===== src/rtl/fetch_pkg.sv =====
// Shared definitions for the instruction fetch stage: FSM states, PC constants
// and the RV32 major opcodes that decode also uses.
package fetch_pkg;

    typedef enum logic [1:0] {
        IDLE  = 2'd0,
        RUN   = 2'd1,
        DRAIN = 2'd2,
        FAULT = 2'd3
    } fetch_state_t;

    localparam logic [31:0] DEFAULT_RESET_PC = 32'h0000_0000;
    localparam logic [31:0] PC_INCR          = 32'd4;

    localparam logic [6:0] OP_R_TYPE = 7'b0110011;
    localparam logic [6:0] OP_I_TYPE = 7'b0010011;
    localparam logic [6:0] OP_LOAD   = 7'b0000011;
    localparam logic [6:0] OP_STORE  = 7'b0100011;
    localparam logic [6:0] OP_BRANCH = 7'b1100011;
    localparam logic [6:0] OP_JAL    = 7'b1101111;
    localparam logic [6:0] OP_JALR   = 7'b1100111;
    localparam logic [6:0] OP_LUI    = 7'b0110111;
    localparam logic [6:0] OP_AUIPC  = 7'b0010111;

    function automatic logic [31:0] next_pc(input logic [31:0] pc);
        return pc + PC_INCR;
    endfunction

endpackage


===== src/rtl/fetch_fifo.sv =====
// Small synchronous FIFO holding {pc, instruction} pairs between the memory
// response path and decode; flush empties it in one cycle.
module fetch_fifo #(
    parameter int DEPTH = 2,
    parameter int WIDTH = 64
) (
    input  logic                   clk,
    input  logic                   rst,
    input  logic                   flush,
    input  logic                   push,
    input  logic                   pop,
    input  logic [WIDTH-1:0]       push_data,
    output logic [WIDTH-1:0]       head_data,
    output logic                   full,
    output logic                   empty,
    output logic [$clog2(DEPTH):0] count
);
    localparam int AW = $clog2(DEPTH);
    localparam logic [AW-1:0] PTR_ONE    = AW'(1);
    localparam logic [AW:0]   CNT_ONE    = (AW+1)'(1);
    localparam logic [AW:0]   FULL_COUNT = (AW+1)'(DEPTH);

    logic [WIDTH-1:0] store [DEPTH];
    logic [AW-1:0]    wr_ptr;
    logic [AW-1:0]    rd_ptr;
    logic [AW:0]      count_q;

    always_ff @(posedge clk or posedge rst) begin
        if (rst) begin
            wr_ptr  <= '0;
            rd_ptr  <= '0;
            count_q <= '0;
        end else if (flush) begin
            wr_ptr  <= '0;
            rd_ptr  <= '0;
            count_q <= '0;
        end else begin
            if (push) wr_ptr <= wr_ptr + PTR_ONE;
            if (pop)  rd_ptr <= rd_ptr + PTR_ONE;
            case ({push, pop})
                2'b10:   count_q <= count_q + CNT_ONE;
                2'b01:   count_q <= count_q - CNT_ONE;
                default: count_q <= count_q;
            endcase
        end
    end

    always_ff @(posedge clk) begin
        if (push && !flush) store[wr_ptr] <= push_data;
    end

    // Head reads as zero when empty so decode never sees stale contents.
    assign head_data = (count_q == '0) ? '0 : store[rd_ptr];
    assign empty     = (count_q == '0);
    assign full      = (count_q == FULL_COUNT);
    assign count     = count_q;

endmodule


===== src/rtl/inst_fetch_unit.sv =====
// Instruction fetch stage: owns the PC, issues credit-limited word requests and
// buffers in-order responses for decode. Define FETCH_ALIGN_CHECK_EN to trap misaligned redirects.
module inst_fetch_unit
    import fetch_pkg::*;
#(
    parameter logic [31:0] RESET_PC = DEFAULT_RESET_PC,
    parameter int          DEPTH    = 2
) (
    input  logic        CLK,
    input  logic        RST,
    output logic        mem_req_valid,
    input  logic        mem_req_ready,
    output logic [31:0] mem_req_addr,
    input  logic        mem_rsp_valid,
    input  logic [31:0] mem_rsp_data,
    output logic        inst_valid,
    input  logic        inst_ready,
    output logic [31:0] inst_data,
    output logic [31:0] inst_pc,
    input  logic        redir_valid,
    input  logic [31:0] redir_pc,
    output logic        fetch_fault
);
    localparam int CW = $clog2(DEPTH) + 1;
    localparam logic [CW-1:0] ONE     = CW'(1);
    localparam logic [CW:0]   CREDITS = (CW+1)'(DEPTH);

    fetch_state_t  state;
    logic [31:0]   fetch_pc;
    logic [31:0]   rsp_pc;
    logic [CW-1:0] outstanding;
    logic [CW-1:0] drop;
    logic [CW-1:0] out_next;
    logic [CW-1:0] fifo_count;
    logic          fifo_empty;
    logic          fifo_full;
    logic [63:0]   fifo_head;
    logic          req_fire;
    logic          redir_accept;
    logic          push;
    logic          pop;
    logic [31:0]   redir_target;
    logic          redir_misaligned;
    logic          fault_pend;

    assign redir_target = {redir_pc[31:2], 2'b00};

`ifdef FETCH_ALIGN_CHECK_EN
    assign redir_misaligned = |redir_pc[1:0];

    // Remembers that the latest redirect was misaligned so DRAIN exits into FAULT.
    always_ff @(posedge CLK or posedge RST) begin
        if (RST)               fault_pend <= 1'b0;
        else if (redir_accept) fault_pend <= redir_misaligned;
    end

    assign fetch_fault = (state == FAULT);
`else
    logic unused_low_bits;
    assign unused_low_bits  = ^redir_pc[1:0];
    assign redir_misaligned = 1'b0;
    assign fault_pend       = 1'b0;
    assign fetch_fault      = 1'b0;
`endif

    assign mem_req_valid = (state == RUN) &&
                           (({1'b0, outstanding} + {1'b0, fifo_count}) < CREDITS);
    assign mem_req_addr  = fetch_pc;
    assign req_fire      = mem_req_valid && mem_req_ready;
    assign redir_accept  = redir_valid && (state != IDLE);
    assign inst_valid    = !fifo_empty && !redir_valid;
    assign pop           = inst_valid && inst_ready;
    assign push          = mem_rsp_valid && !redir_accept && (state == RUN) &&
                           (!fifo_full || pop);
    assign inst_pc       = fifo_head[63:32];
    assign inst_data     = fifo_head[31:0];

    always_comb begin
        out_next = outstanding;
        if (req_fire && !mem_rsp_valid)      out_next = outstanding + ONE;
        else if (!req_fire && mem_rsp_valid) out_next = outstanding - ONE;
    end

    // On a redirect every request still in flight, including one handshaking now,
    // becomes stale; a response arriving in the same cycle is already discarded.
    always_ff @(posedge CLK or posedge RST) begin
        if (RST) begin
            state       <= IDLE;
            fetch_pc    <= RESET_PC;
            rsp_pc      <= RESET_PC;
            outstanding <= '0;
            drop        <= '0;
        end else begin
            outstanding <= out_next;
            if (req_fire) fetch_pc <= next_pc(fetch_pc);
            if (push)     rsp_pc   <= next_pc(rsp_pc);
            if (redir_accept) begin
                fetch_pc <= redir_target;
                rsp_pc   <= redir_target;
                drop     <= out_next;
                if (out_next != '0)    state <= DRAIN;
                else if (redir_misaligned) state <= FAULT;
                else                   state <= RUN;
            end else begin
                case (state)
                    IDLE: state <= RUN;
                    DRAIN: begin
                        if (mem_rsp_valid) begin
                            drop <= drop - ONE;
                            if (drop == ONE) state <= fault_pend ? FAULT : RUN;
                        end
                    end
                    default: state <= state;
                endcase
            end
        end
    end

    fetch_fifo #(
        .DEPTH(DEPTH),
        .WIDTH(64)
    ) u_fifo (
        .clk      (CLK),
        .rst      (RST),
        .flush    (redir_accept),
        .push     (push),
        .pop      (pop),
        .push_data({rsp_pc, mem_rsp_data}),
        .head_data(fifo_head),
        .full     (fifo_full),
        .empty    (fifo_empty),
        .count    (fifo_count)
    );

endmodule


===== config.mk =====
export PLATFORM = ihp-sg13g2
export DESIGN_NAME = inst_fetch_unit
export DESIGN_NICKNAME = d
export VERILOG_FILES = /design/src/rtl/fetch_pkg.sv /design/src/rtl/fetch_fifo.sv /design/src/rtl/inst_fetch_unit.sv
export SDC_FILE = /design/constraint.sdc
export NUM_CORES = 1
export LEC_CHECK = 0
export ABC_AREA = 1
export CORE_UTILIZATION = 30
export CTS_CLUSTER_SIZE = 7
export DETAILED_ROUTE_END_ITERATION = 8
export DONT_BUFFER_PORTS = 1
export PLACE_DENSITY = 0.53
export SLEW_MARGIN = 25
export SYNTH_ARGS = -nofsm -noshare
export SYNTH_HDL_FRONTEND = slang
export SYNTH_HIERARCHICAL = 1
export SYNTH_SLANG_ARGS = --single-unit

===== constraint.sdc =====
create_clock -name CLK -period 6.5 [get_ports CLK]
set_clock_uncertainty 0.1 [all_clocks]
set_input_delay 0 -clock CLK [delete_from_list [all_inputs] [get_ports CLK]]
set_output_delay 0 -clock CLK [all_outputs]
set_load 0.005 [all_outputs]

After elaboration in Yosys (flattened, before gate mapping)
Memories as Yosys holds them, arrays and structs flattened.
Cells that the tools add are included.
W data, S select, Z words.

operators by class
  shift operators = 0
  $add $sub $neg = 10
  equality and inequality tests = 8
  reductions and logical operators = 31
  divide/modulo/power cells = 0
  multipliers = 0
  bitwise logic cells = 0
  order comparisons = 1
  mux-type cells = 23

operator list
  kind                     number
  $mux W32                 4
  $add A32 B3 Y32 const B  2
  $mux W64                 1
  $mux W2                  10
  $reduce_bool A2 Y1       7
  $logic_and A1 B1 Y1      11
  $pmux W2 S2              2
  $eq A2 B1 Y1 const B     3
  $eq A2 B2 Y1 const B     3
  $logic_not A1 Y1         6
  $mux W1                  6
  $ne A3 B2 Y1 const B     2
  $reduce_bool A3 Y1       2
  $sub A2 B1 Y2 const B    3
  $add A2 B1 Y2 const B    2
  $logic_not A2 Y1         2
  $add A2 B2 Y3            1
  $lt A3 B2 Y1 const B     1
  $reduce_and A3 Y1        1
  $add A1 B1 Y1 const B    2
  $reduce_and A2 Y1        1
  $logic_or A1 B1 Y1       1

word-level totals
  bits in registers = 74
  bits of input ports = 70
  bits in writable memories = 128
  ROM bits = 0
  bits in latches = 0
  memories kept = 1

memory list
  name          depth  bits a word  rd ports  clocked after memory_dff  write ports  RTL line          text
  u_fifo.store  2      64           1         0                         1            fetch_fifo.sv:23  logic [WIDTH-1:0] store [DEPTH];

Depth between registers and ports, before layout
Gate-level depths: netlist of run 1.

  depth in word-level cells = 11
  depth in mapped cells = 20

By module
Netlist of run 1, hierarchy kept.

by module, submodules not included
  module           cells each  times used  area each (um2)
  fetch_fifo       725         1           11,673.8
  inst_fetch_unit  528         1           7,125.2

Least setup slack after synthesis of run 1
No wires, ideal clock.

  path kind = register -> register
  start = reg rsp_pc[2]
  end = reg rsp_pc[31]
  cell stages (with the launch flop) = 18
  path slack = 4.142 ns
  setup time = 0.123 ns
  data arrival time = 2.135 ns
  cell sequence = dfrbpq_1 nand2_2 nor3_2 nand4_1 nor3_2 nand4_1 nor3_2 nand4_1 nor3_2 nand3_1 nor3_2 nand3_1 buf_2 nor3_2 nand2_2 nand2_1 nand3_1 a21oi_1

on the way
  word-level cells in the longest chain between the ends = 3

ends and longest elaborated chain
  what                    RTL line               text
  start, declared         inst_fetch_unit.sv:30  logic [31:0] rsp_pc;
  start signal, assigned  inst_fetch_unit.sv:96  if (push) rsp_pc <= next_pc(rsp_pc);
  start signal, assigned  inst_fetch_unit.sv:99  rsp_pc <= redir_target;
  $add A32 B3 Y32         fetch_pkg.sv:26        return pc + PC_INCR;
  $mux W32                inst_fetch_unit.sv:96
  $mux W32                inst_fetch_unit.sv:97  if (redir_accept) begin

No other way between the ends. The select of a mux whose other input is x is not followed.
A chain may end at the register's enable or synchronous reset.

Worst setup path in the final report of run 1
Same ends and word-level chain as after synthesis.

==> results.toml, run 1 <==
[outcome]
status = "finished, violations left"
failed_checks = "fanout limit"

[clock_tree]
cts.sinks = 198
cts_tree = "done"
path_clk_slew_ns = 0.03
clockBufferDepth = 3
cts_resized = 0
htree_levels = 5
clk_latency_ns = 0.38
cts_inserted_buffers = 49
cts-root-buf = "buf_8"

[floorplanning]
die_h_um = 285
die-area_um2 = 81400
row_count = 65
core_area_um2 = 61400
ioPinCount = 169
tap_cells = 0
die_x_um = 285
initial_utilization = 0.306

[routing]
drt_iter0_drc = 274
firstDrtPassIters = 4
wl_mm = 39.0
wl_metal3_mm = 19.9
wl_per_cell_um = 25.1
post-route-drc-count = 0
wl_metal2_mm = 18.9
num_vias = 8644
via_per_inst = 5.55
metal4_length_um = 165
final_antenna_net_count = 0

[grt]
grt_pass1_wl_mm = 59.8
grt_pass1_vias = 8986
antenna_found_initial = 0
grt.total_usage = 0.0628
grt_max_degree = 17
grt_overflow = 0

[sta]
hold_violations = 0
rsz0062_at_grt = "false"
slew_headroom = 0.858
tns_ns = 0
fmax_mhz = 333
tightest_slew_ns = 0.355
min_period_ns = 3.00
finalCritPeriodShare = 0.461
drv_fanout = 1
finalMaxSlewViolations = 0
finalSetupViolations = 0

[placement]
io_buffers = 0
dp_hpwl_mm = 30.1
dp.cells = 1419
globalplace.congestion = 0.522

[setup_path]
critPathKind = "register to register"
path_max_fanout = 5
critPathSlowestCell = "nand4_1"
required_ns = 6.65
crit_family = "simple AND/OR/NAND/NOR gates"
cp_common_cell = "nor3_2"
max_stage_delay_ns = 0.31
reg2reg_slack_ns = 3.50
worstSetupEndpointType = "register"
critPathBufInv = 0
start_kind = "register"
cp-startpoint = "rsp_pc[2]$_DFFE_PP0P_"
reg2reg_from = "rsp_pc[2]$_DFFE_PP0P_"
cp.arrival_ns = 3.15
crit_chain = "nand2_2 -> nor3_2 -> nand4_1 -> nor3_2 -> nand4_1 -> nor3_2 -> nand4_1 -> nor3_2 -> nand3_1 -> nor3_2 -> nand3_1 -> nor3_2 -> nand2_2 -> nand2_1 -> nand3_1 -> a21oi_1"

[cells_and_area]
antenna_cells = 0
area_growth_pct = 18.5
final_cells = 1558
layout.nets = 1624
drive_above_1_share = 0.0501

[pwr]
p_leak_nw = 2550
p_total_mw = 4.79
ir_drop_mv = 3.98
power_density_nw_per_um2 = 215

[synth]
synthXorXnorAreaFrac = 0.00772
ys_top_cells_by_area = "dfrbpq_1 52%, nand2_1 13%, o21ai_1 7.0%"
synth_area_per_cell_um2 = 15.0
yosysTopAreaCellShare = 0.516
synth_compound_area_frac = 0.169
synth-simple-area-share = 0.196
synth_comb_area_leader = "simple AND/OR/NAND/NOR gates"
synth_warnings = 4
synthDistinctLibCells = 31
ys_ff_latch = 198
yosysTopAreaCell = "dfrbpq_1"
netlist_area_um2 = 18800
yosysSeqAreaShare = 0.516
muxShareOfSynthArea = 0
synth_cells = 1253

[hold_path]
hold_class = "input port to register"
min-delay-start = "mem_rsp_data[5]"

[job]
max-cap-violations = 0
[metal layers]
layer,vias to the layer above,global-route usage,share of wire
Metal4,2,0.000158,0.0042
Metal2,3915,0.134,0.48
Metal5,-,0,0.00041
Metal1,4674,-,-
Metal3,53,0.118,0.51
[flip-flops by register name (all words and copies together) (netlist names)]
| register | count |
|---|---|
| rsp_pc | 30 |
| u_fifo/count | 2 |
| u_fifo/wr_ptr | 1 |
| state | 2 |
| u_fifo/store | 128 |
| mem_req_addr | 30 |
| outstanding | 2 |
| drop | 2 |
| u_fifo/rd_ptr | 1 |
[layout by cell type (no fill, tap or decap), drive strengths merged, types with 2 or more instances in the layout]
cell type,Yosys,routed
o21ai,146,146
nor2,45,45
inv,159,165
nand3b,2,2
tielo,1,5
a22oi,47,47
nand4,5,5
xor2,5,5
nand3,37,37
nor2b,8,8
a21o,3,3
tiehi,1,128
a21oi,143,143
buf,80,164
nor3,14,14
and3,2,2
nand2,344,344
xnor2,5,5
dlygate4sd3,0,84
dfrbpq,198,198
nand2b,7,7
[kinds of logic after synthesis]
| group | after synthesis |
|---|---|
| other | 2 |
| XOR/XNOR | 10 |
| AND/OR/NAND/NOR | 465 |
| AO/OA/AOI/OAI | 339 |
| flip-flops | 198 |
| buffers and inverters | 239 |
[final cells by class]
cell class	instances	area, um2
fillers	3995	39200
flip-flops and latches	198	9700
clock buffers	49	1500
clock inverters	6	32.7
tie cells	133	965
multi-input cells	814	7000
inverters	159	876
repair buffers	199	2210
[cells in the mapped netlist]
master    number
nor3_1         3
a21oi_1      143
and2_1         1
xnor2_1        5
o21ai_1      146
a22oi_1       47
inv_4          2
tielo          1
inv_1        157
a21o_1         3
xor2_1         5
buf_8          3
and3_1         2
nand2b_1       4
buf_4         18
nor2b_2        2
nand2_1      337
nor3_2        11
nand3_1       37
nor2_2         4
buf_1         29
nand2_2        7
tiehi          1
buf_16        11
nand3b_1       2
dfrbpq_1     198
buf_2         19
nor2b_1        6
nand4_1        5
nor2_1        41
nand2b_2       3
[tightest hold or removal path, stage by stage]
cell and delay, ns:
dlygate4sd3_1 0.36, inv_1 0.05, o21ai_1 0.06
[path summary, 6_finish.rpt]
check,endpoint,cells past startpoint
worst max-delay path,rsp_pc[31]$_DFFE_PP0P_,16
worst min-delay path,u_fifo/store[0][5]$_DFFE_PP_,3
worst max register to register,rsp_pc[31]$_DFFE_PP0P_,16
worst min register to register,u_fifo/store[0][44]$_DFFE_PP_,2
max in group asynchronous,rsp_pc[15]$_DFFE_PP0P_,5
min in group asynchronous,mem_req_addr[13]$_DFFE_PP0P_,2
[through the flow]
| step | cell area (um2) | hold slack [ns] | setup slack (ns) | utilization |
|---|---|---|---|---|
| global route | 22300 | 0.000724 | 3.12 | 0.363 |
| CTS | 22300 | 0.00311 | 3.47 | 0.363 |
| detailed placement | 19400 | -0.0412 | 3.54 | 0.315 |
| floorplan | 19800 | -0.0669 | 4.14 | - |
| global placement | 19400 | -0.0375 | 3.57 | 0.315 |
| finish | 22300 | 0.0346 | 3.50 | 0.363 |
[what timing repair did]
item,4_1_cts,5_1_grt
setup buffers,0,0
hold buffers,84,0
endpoints found under the hold margin,155,0
[power by group]
group / total [mW] / switching [mW] / internal (mW)
Combinational: 1.07 / 0.688 / 0.385
Clock: 1.12 / 0.382 / 0.734
Sequential: 2.60 / 0.221 / 2.38
(Power assumes the default switching activity.)
==> run 2, diff against run 1 <==
--- a/config.mk
+++ b/config.mk
@@ -5,12 +5,12 @@
 export SDC_FILE = /design/constraint.sdc
 export NUM_CORES = 1
 export LEC_CHECK = 0
-export ABC_AREA = 1
+export ABC_AREA = 0
 export CORE_UTILIZATION = 30
 export CTS_CLUSTER_SIZE = 7
 export DETAILED_ROUTE_END_ITERATION = 8
 export DONT_BUFFER_PORTS = 1
-export PLACE_DENSITY = 0.53
+export PLACE_DENSITY = 0.54
 export SLEW_MARGIN = 25
 export SYNTH_ARGS = -nofsm -noshare
 export SYNTH_HDL_FRONTEND = slang
==> constraint.sdc (replaced) <==
create_clock -name CLK -period 2.73 [get_ports CLK]
set_clock_uncertainty 0.1 [all_clocks]
set_input_delay 0 -clock CLK [delete_from_list [all_inputs] [get_ports CLK]]
set_output_delay 0 -clock CLK [all_outputs]
set_load 0.005 [all_outputs]
==> results.toml, run 2 <==
[outcome]
status = "finished, violations left"
failed_checks = "fanout limit"

[routing]
via_per_inst = 5.94
drt_iter0_drc = 291
post-route-drc-count = 0
num_vias = 7523
final_antenna_net_count = 0
wl_mm = 38.3
wl_per_cell_um = 30.3
firstDrtPassIters = 4

[floorplanning]
core_area_um2 = 61200
tap_cells = 0
die_h_um = 285
initial_utilization = 0.306
die_x_um = 285
die-area_um2 = 81100
ioPinCount = 169
row_count = 65

[cells_and_area]
drive_above_1_share = 0.0521
largest_reg_flops = 128
mostFrequentLayoutCells = "198 x dfrbpq_1, 128 x tiehi, 126 x mux2_1"
max_flop_register = "u_fifo/store"
multi_input_area_um2 = 7720
fillCellCount = 3832
antenna_cells = 0
final_cells = 1266
layout.nets = 1332
utilization = 0.358
regArea_um2 = 9700
area_growth_pct = 17.1
final_common_cell = "dfrbpq_1"

[setup_path]
crit_cells = 9
worstSetupEndpointType = "register"
r2r_cells = 9
start_kind = "register"
max_stage_delay_ns = 0.40
critPathBufInv = 5
crit_family = "buffers and inverters"
cp.arrival_ns = 2.48
critPathSlowestCell = "dlygate4sd3_1"
required_ns = 2.88
critPathKind = "register to register"
path_max_fanout = 8
crit_chain = "inv_1 -> nor4_2 -> dlygate4sd3_1 -> nand2_1 -> inv_1 -> nand3b_1 -> buf_2 -> buf_2 -> mux2_1"

[grt]
grt.total_usage = 0.0624
grt_overflow = 0
grt_max_degree = 17
grt_pass1_wl_mm = 57.8
grt_pass1_vias = 7821
antenna_found_initial = 0

[pwr]
p_leak_nw = 2590
p_seq_frac = 0.552
p_switching_mw = 2.77
power_density_nw_per_um2 = 506
ir_drop_mv = 6.08
p_sw_frac = 0.249
internal_power_mw = 8.33
comb_power_share = 0.207
clock_power_share = 0.240

[clock_tree]
path_clk_slew_ns = 0.03
cts_tree = "done"
cts_setup_buffers = 0
cts-root-buf = "buf_8"
cts_resized = 0
htree_levels = 5
clk_latency_ns = 0.37
holdBufCountCts = 71
clockBufferDepth = 3
cts_inserted_buffers = 49
cts.sinks = 198

[hold_path]
hold_class = "input port to register"
hold_path_depth = 3

[synth]
yosysSeqAreaShare = 0.518
synthMostInstantiatedCell = "dfrbpq_1"
yosysTopAreaCell = "dfrbpq_1"
yosysTopAreaCellShare = 0.518
synthDistinctLibCells = 36
synth.top_cells.by_count = "198 x dfrbpq_1, 126 x mux2_1, 103 x nand2_1, 98 x a21oi_1, 70 x nand2b_1"
synth_warnings = 4
synth_flop_cell = "dfrbpq_1"
ys_top_cells_by_area = "dfrbpq_1 52%, mux2_1 12%, a21oi_1 4.7%"
synth_area_per_cell_um2 = 18.9
netlist_area_um2 = 18700
ys_ff_latch = 198
synth_cells = 992

[sta]
hold_ws_ns = 0.0292
rsz0062_at_grt = "false"
min_period_ns = 2.33
tightest_slew_ns = 0.438
fmax_mhz = 430
tns_ns = 0
hold_violations = 0
finalSetupViolations = 0
drv_fanout = 1
finalCritPeriodShare = 0.852
setup_slack_ns = 0.404
finalMaxSlewViolations = 0
slew_headroom = 0.825

[placement]
dp_hpwl_mm = 29.4
dp.cells = 1140
io_buffers = 0
globalplace.congestion = 0.512
place_ws_ns = 0.506

[job]
max-cap-violations = 0
==> run 2: cell count changes after synthesis, moves of 17 or more <==
cell      previous run  this run
nand2_1            337       103
inv_1              157        22
mux2_1               0       126
o21ai_1            146        33
nand2b_1             4        70
a21oi_1            143        98
a22oi_1             47         9
and2_1               1        29
nand4_1              5        25
buf_4               18         1
xnor2_1              5        22
==> run 2: routing by layer <==
layer,GRT usage,vias up,wire length [um]
Metal1,-,4000,-
Metal2,0.142,3457,19200
Metal3,0.110,66,18900
Metal4,0.000476,0,248
Metal5,0,-,0
==> run 2: worst paths after layout <==
kind	startpoint	end	slack [ns]
worst max-delay path	state[0]$_DFFE_PP0P_	u_fifo/store[1][38]$_DFFE_PP_	0.40
worst min-delay path	redir_pc[3]	mem_req_addr[3]$_DFFE_PP0P_	0.03
worst max register to register	state[0]$_DFFE_PP0P_	u_fifo/store[1][38]$_DFFE_PP_	0.40
worst min register to register	u_fifo/store[0][50]$_DFFE_PP_	u_fifo/store[0][50]$_DFFE_PP_	0.21
max in group asynchronous	RST	mem_req_addr[5]$_DFFE_PP0P_	1.52
min in group asynchronous	RST	u_fifo/rd_ptr$_DFFE_PP0P_	0.19
==> run 2: power groups by stage <==
| stage | logic (mW) | clock network [mW] | registers [mW] |
|---|---|---|---|
| 5_1_grt | 2.60 | 2.84 | 6.27 |
| 2_1_floorplan | 1.83 | 0 | 5.90 |
| 6_report | 2.30 | 2.67 | 6.13 |
| 4_1_cts | 2.34 | 2.72 | 6.16 |
| 3_5_place_dp | 2.23 | 0 | 6.19 |
| 3_3_place_gp | 2.20 | 0 | 6.17 |
==> run 2: stage by stage <==
| step | instance area, um2 | power (mW) |
|---|---|---|
| final | 21900 | 11.1 |
| after global routing | 21900 | 11.7 |
| after CTS | 21900 | 11.2 |
| after detailed placement | 19200 | 8.42 |
| after global placement | 19200 | 8.38 |
| after floorplan | 19700 | 7.73 |
==> run 2: worst min-delay path, delay by kind of cell <==
kind	cells	cell delay [ns]
buffers and inverters	1	0.35
AND/OR/NAND/NOR	1	0.06
AO/OA/AOI/OAI	1	0.04
==> run 2: final cells by class <==
| cell class | count | share of cell area |
|---|---|---|
| clock buffer | 49 | 0.0686 |
| multi-input combinational | 690 | 0.352 |
| inverter | 22 | 0.00546 |
| clock inverter | 6 | 0.00149 |
| tie | 135 | 0.0447 |
| timing repair buffer | 166 | 0.0853 |
| sequential | 198 | 0.442 |
==> run 2: cells by family (layout without fill, tap and decap cells) <==
kind of cell	Yosys count	count (layout)	synth area share
AOI/OAI and AO/OA	147	147	0.0736
xor gates and xnor gates	36	36	0.0279
buffers and inverters	102	243	0.0688
DFF	198	198	0.518
muxes	130	130	0.126
other	2	135	0.000775
and+or+nand+nor	377	377	0.184
==> run 3, diff against run 2 <==
--- a/config.mk
+++ b/config.mk
@@ -6,6 +6,7 @@
 export NUM_CORES = 1
 export LEC_CHECK = 0
 export ABC_AREA = 0
+export ABC_CLOCK_PERIOD_IN_PS = 1890
 export CORE_UTILIZATION = 30
 export CTS_CLUSTER_SIZE = 7
 export DETAILED_ROUTE_END_ITERATION = 8
==> constraint.sdc (replaced) <==
create_clock -name CLK -period 1.89 [get_ports CLK]
set_clock_uncertainty 0.1 [all_clocks]
set_input_delay 0 -clock CLK [delete_from_list [all_inputs] [get_ports CLK]]
set_output_delay 0 -clock CLK [all_outputs]
set_load 0.005 [all_outputs]
==> results.toml, run 3 (same netlist as run 2, synthesis figures left out) <==
[outcome]
status = "finished, violations left"
failed_checks = "fanout limit"

[setup_path]
r2r-end = "mem_req_addr[13]$_DFFE_PP0P_"
cp.arrival_ns = 1.94
start_kind = "register"
r2r_cells = 7
worstSetupEndpointType = "register"
path_max_fanout = 5
required_ns = 2.05
reg2reg_slack_ns = 0.10
critPathKind = "register to register"
reg2reg_from = "mem_req_addr[6]$_DFFE_PP0P_"

[pwr]
p_sw_frac = 0.249
clock_power_share = 0.239
p_switching_mw = 4.00
comb_power_share = 0.213
internal_power_mw = 12.1
p_seq_frac = 0.548
power_density_nw_per_um2 = 727
p_leak_nw = 2580
ir_drop_mv = 12.2
p_total_mw = 16.1

[clock_tree]
cts_inserted_buffers = 49
clk_latency_ns = 0.37
cts_tree = "done"
cts.sinks = 198
htree_levels = 5
clockBufferDepth = 3
cts-root-buf = "buf_8"
path_clk_slew_ns = 0.03

[sta]
finalSetupViolations = 0
drv_fanout = 1
tightest_slew_ns = 0.438
slew_headroom = 0.825
fmax_mhz = 559
hold_violations = 0
tns_ns = 0
finalCritPeriodShare = 0.946
setup_slack_ns = 0.102
finalMaxSlewViolations = 0
min_period_ns = 1.79
rsz0062_at_grt = "false"

[routing]
wl_per_cell_um = 30.0
firstDrtPassIters = 4
post-route-drc-count = 0
via_per_inst = 5.86
final_antenna_net_count = 0
wl_mm = 38.7
drt_iter0_drc = 230
num_vias = 7553

[floorplanning]
die_h_um = 285
initial_utilization = 0.306
die-area_um2 = 81100
tap_cells = 0
core_area_um2 = 61200
die_x_um = 285
ioPinCount = 169
row_count = 65

[cells_and_area]
antenna_cells = 0
mostFrequentLayoutCells = "197 x dfrbpq_1, 128 x tiehi, 126 x mux2_1"
drive_above_1_share = 0.0598
largest_reg_flops = 128
max_flop_register = "u_fifo/store"
fillCellCount = 3827
area_growth_pct = 18.3
utilization = 0.362
regArea_um2 = 9700
multi_input_area_um2 = 7720
final_common_cell = "dfrbpq_1"
layout.nets = 1354

[hold_path]
hold_class = "input port to register"
min-delay-start = "redir_pc[5]"
hold_path_depth = 3
hold_end = "rsp_pc[5]$_DFFE_PP0P_"

[grt]
grt_overflow = 0
grt_max_degree = 17
antenna_found_initial = 0
grt_pass1_vias = 7957
grt.total_usage = 0.0629
grt_pass1_wl_mm = 58.4

[placement]
globalplace.congestion = 0.518
io_buffers = 0
dp_hpwl_mm = 30.1
place_ws_ns = 0.149

[job]
max-cap-violations = 0
==> run 3: per-stage QoR <==
step,instances,hold slack (ns),cell area (um2)
after global routing,1288,0.00315,22100
after global placement,1159,0.0180,19400
after floorplan,1125,0.00662,19700
after CTS,1286,0.00205,22100
after detailed placement,1159,0.0179,19400
final,1288,0.0348,22100
==> run 3: layout make-up <==
cell class                 instances  area share
multi-input combinational        690       0.349
clock inverter                     6     0.00148
timing repair buffer             188      0.0942
inverter                          22     0.00541
sequential                       198       0.438
tie                              135      0.0443
clock buffer                      49      0.0679
==> run 3: worst max-delay path by stage <==
stage	startpoint	to	slack (ns)	cells after the start
after global routing	state[0]$_DFFE_PP0P_	u_fifo/store[0][40]$_DFFE_PP_	0.005	9
after detailed placement	state[0]$_DFFE_PP0P_	u_fifo/store[0][5]$_DFFE_PP_	0.15	9
after CTS	u_fifo/count[1]$_DFFE_PP0P_	inst_data[22]	0.008	6
final	mem_req_addr[6]$_DFFE_PP0P_	mem_req_addr[13]$_DFFE_PP0P_	0.10	7
after floorplan	u_fifo/count[0]$_DFFE_PP0P_	u_fifo/store[0][61]$_DFFE_PP_	0.14	13
after global placement	state[0]$_DFFE_PP0P_	u_fifo/store[0][5]$_DFFE_PP_	0.13	9
==> run 3: what timing repair did <==
| action | in CTS | in global routing |
|---|---|---|
| endpoints found under the hold margin | 147 | 2 |
| hold buffers | 72 | 1 |
| endpoints found under the setup margin | 0 | 26 |
| gates resized for setup | 0 | 6 |
| setup buffers | 0 | 1 |
==> run 3: per-layer routing <==
| layer | global-route usage | wire length (um) | vias up | part of all wire |
|---|---|---|---|---|
| Metal1 | - | - | 4039 | - |
| Metal3 | 0.113 | 19200 | 48 | 0.50 |
| Metal4 | 0.0000529 | 167 | 2 | 0.0043 |
| Metal5 | 0 | 6 | - | 0.00016 |
| Metal2 | 0.140 | 19300 | 3464 | 0.50 |
==> run 3: power by group through the flow <==
stage	logic, mW	clock network [mW]	registers, mW
after floorplan	2.64	0	8.53
after global placement	3.28	0	8.87
after detailed placement	3.34	0	8.89
after CTS	3.49	3.91	8.85
after global routing	3.89	4.09	9.00
final	3.44	3.84	8.81
==> run 3: critical path: stages (launching register included) <==
cell and delay, ns:
dfrbpq_1 0.25, and4_1 0.22, nand4_1 0.16, buf_1 0.15
nor4_1 0.19, xnor2_1 0.13, a21oi_1 0.08, dlygate4sd3_1 0.39
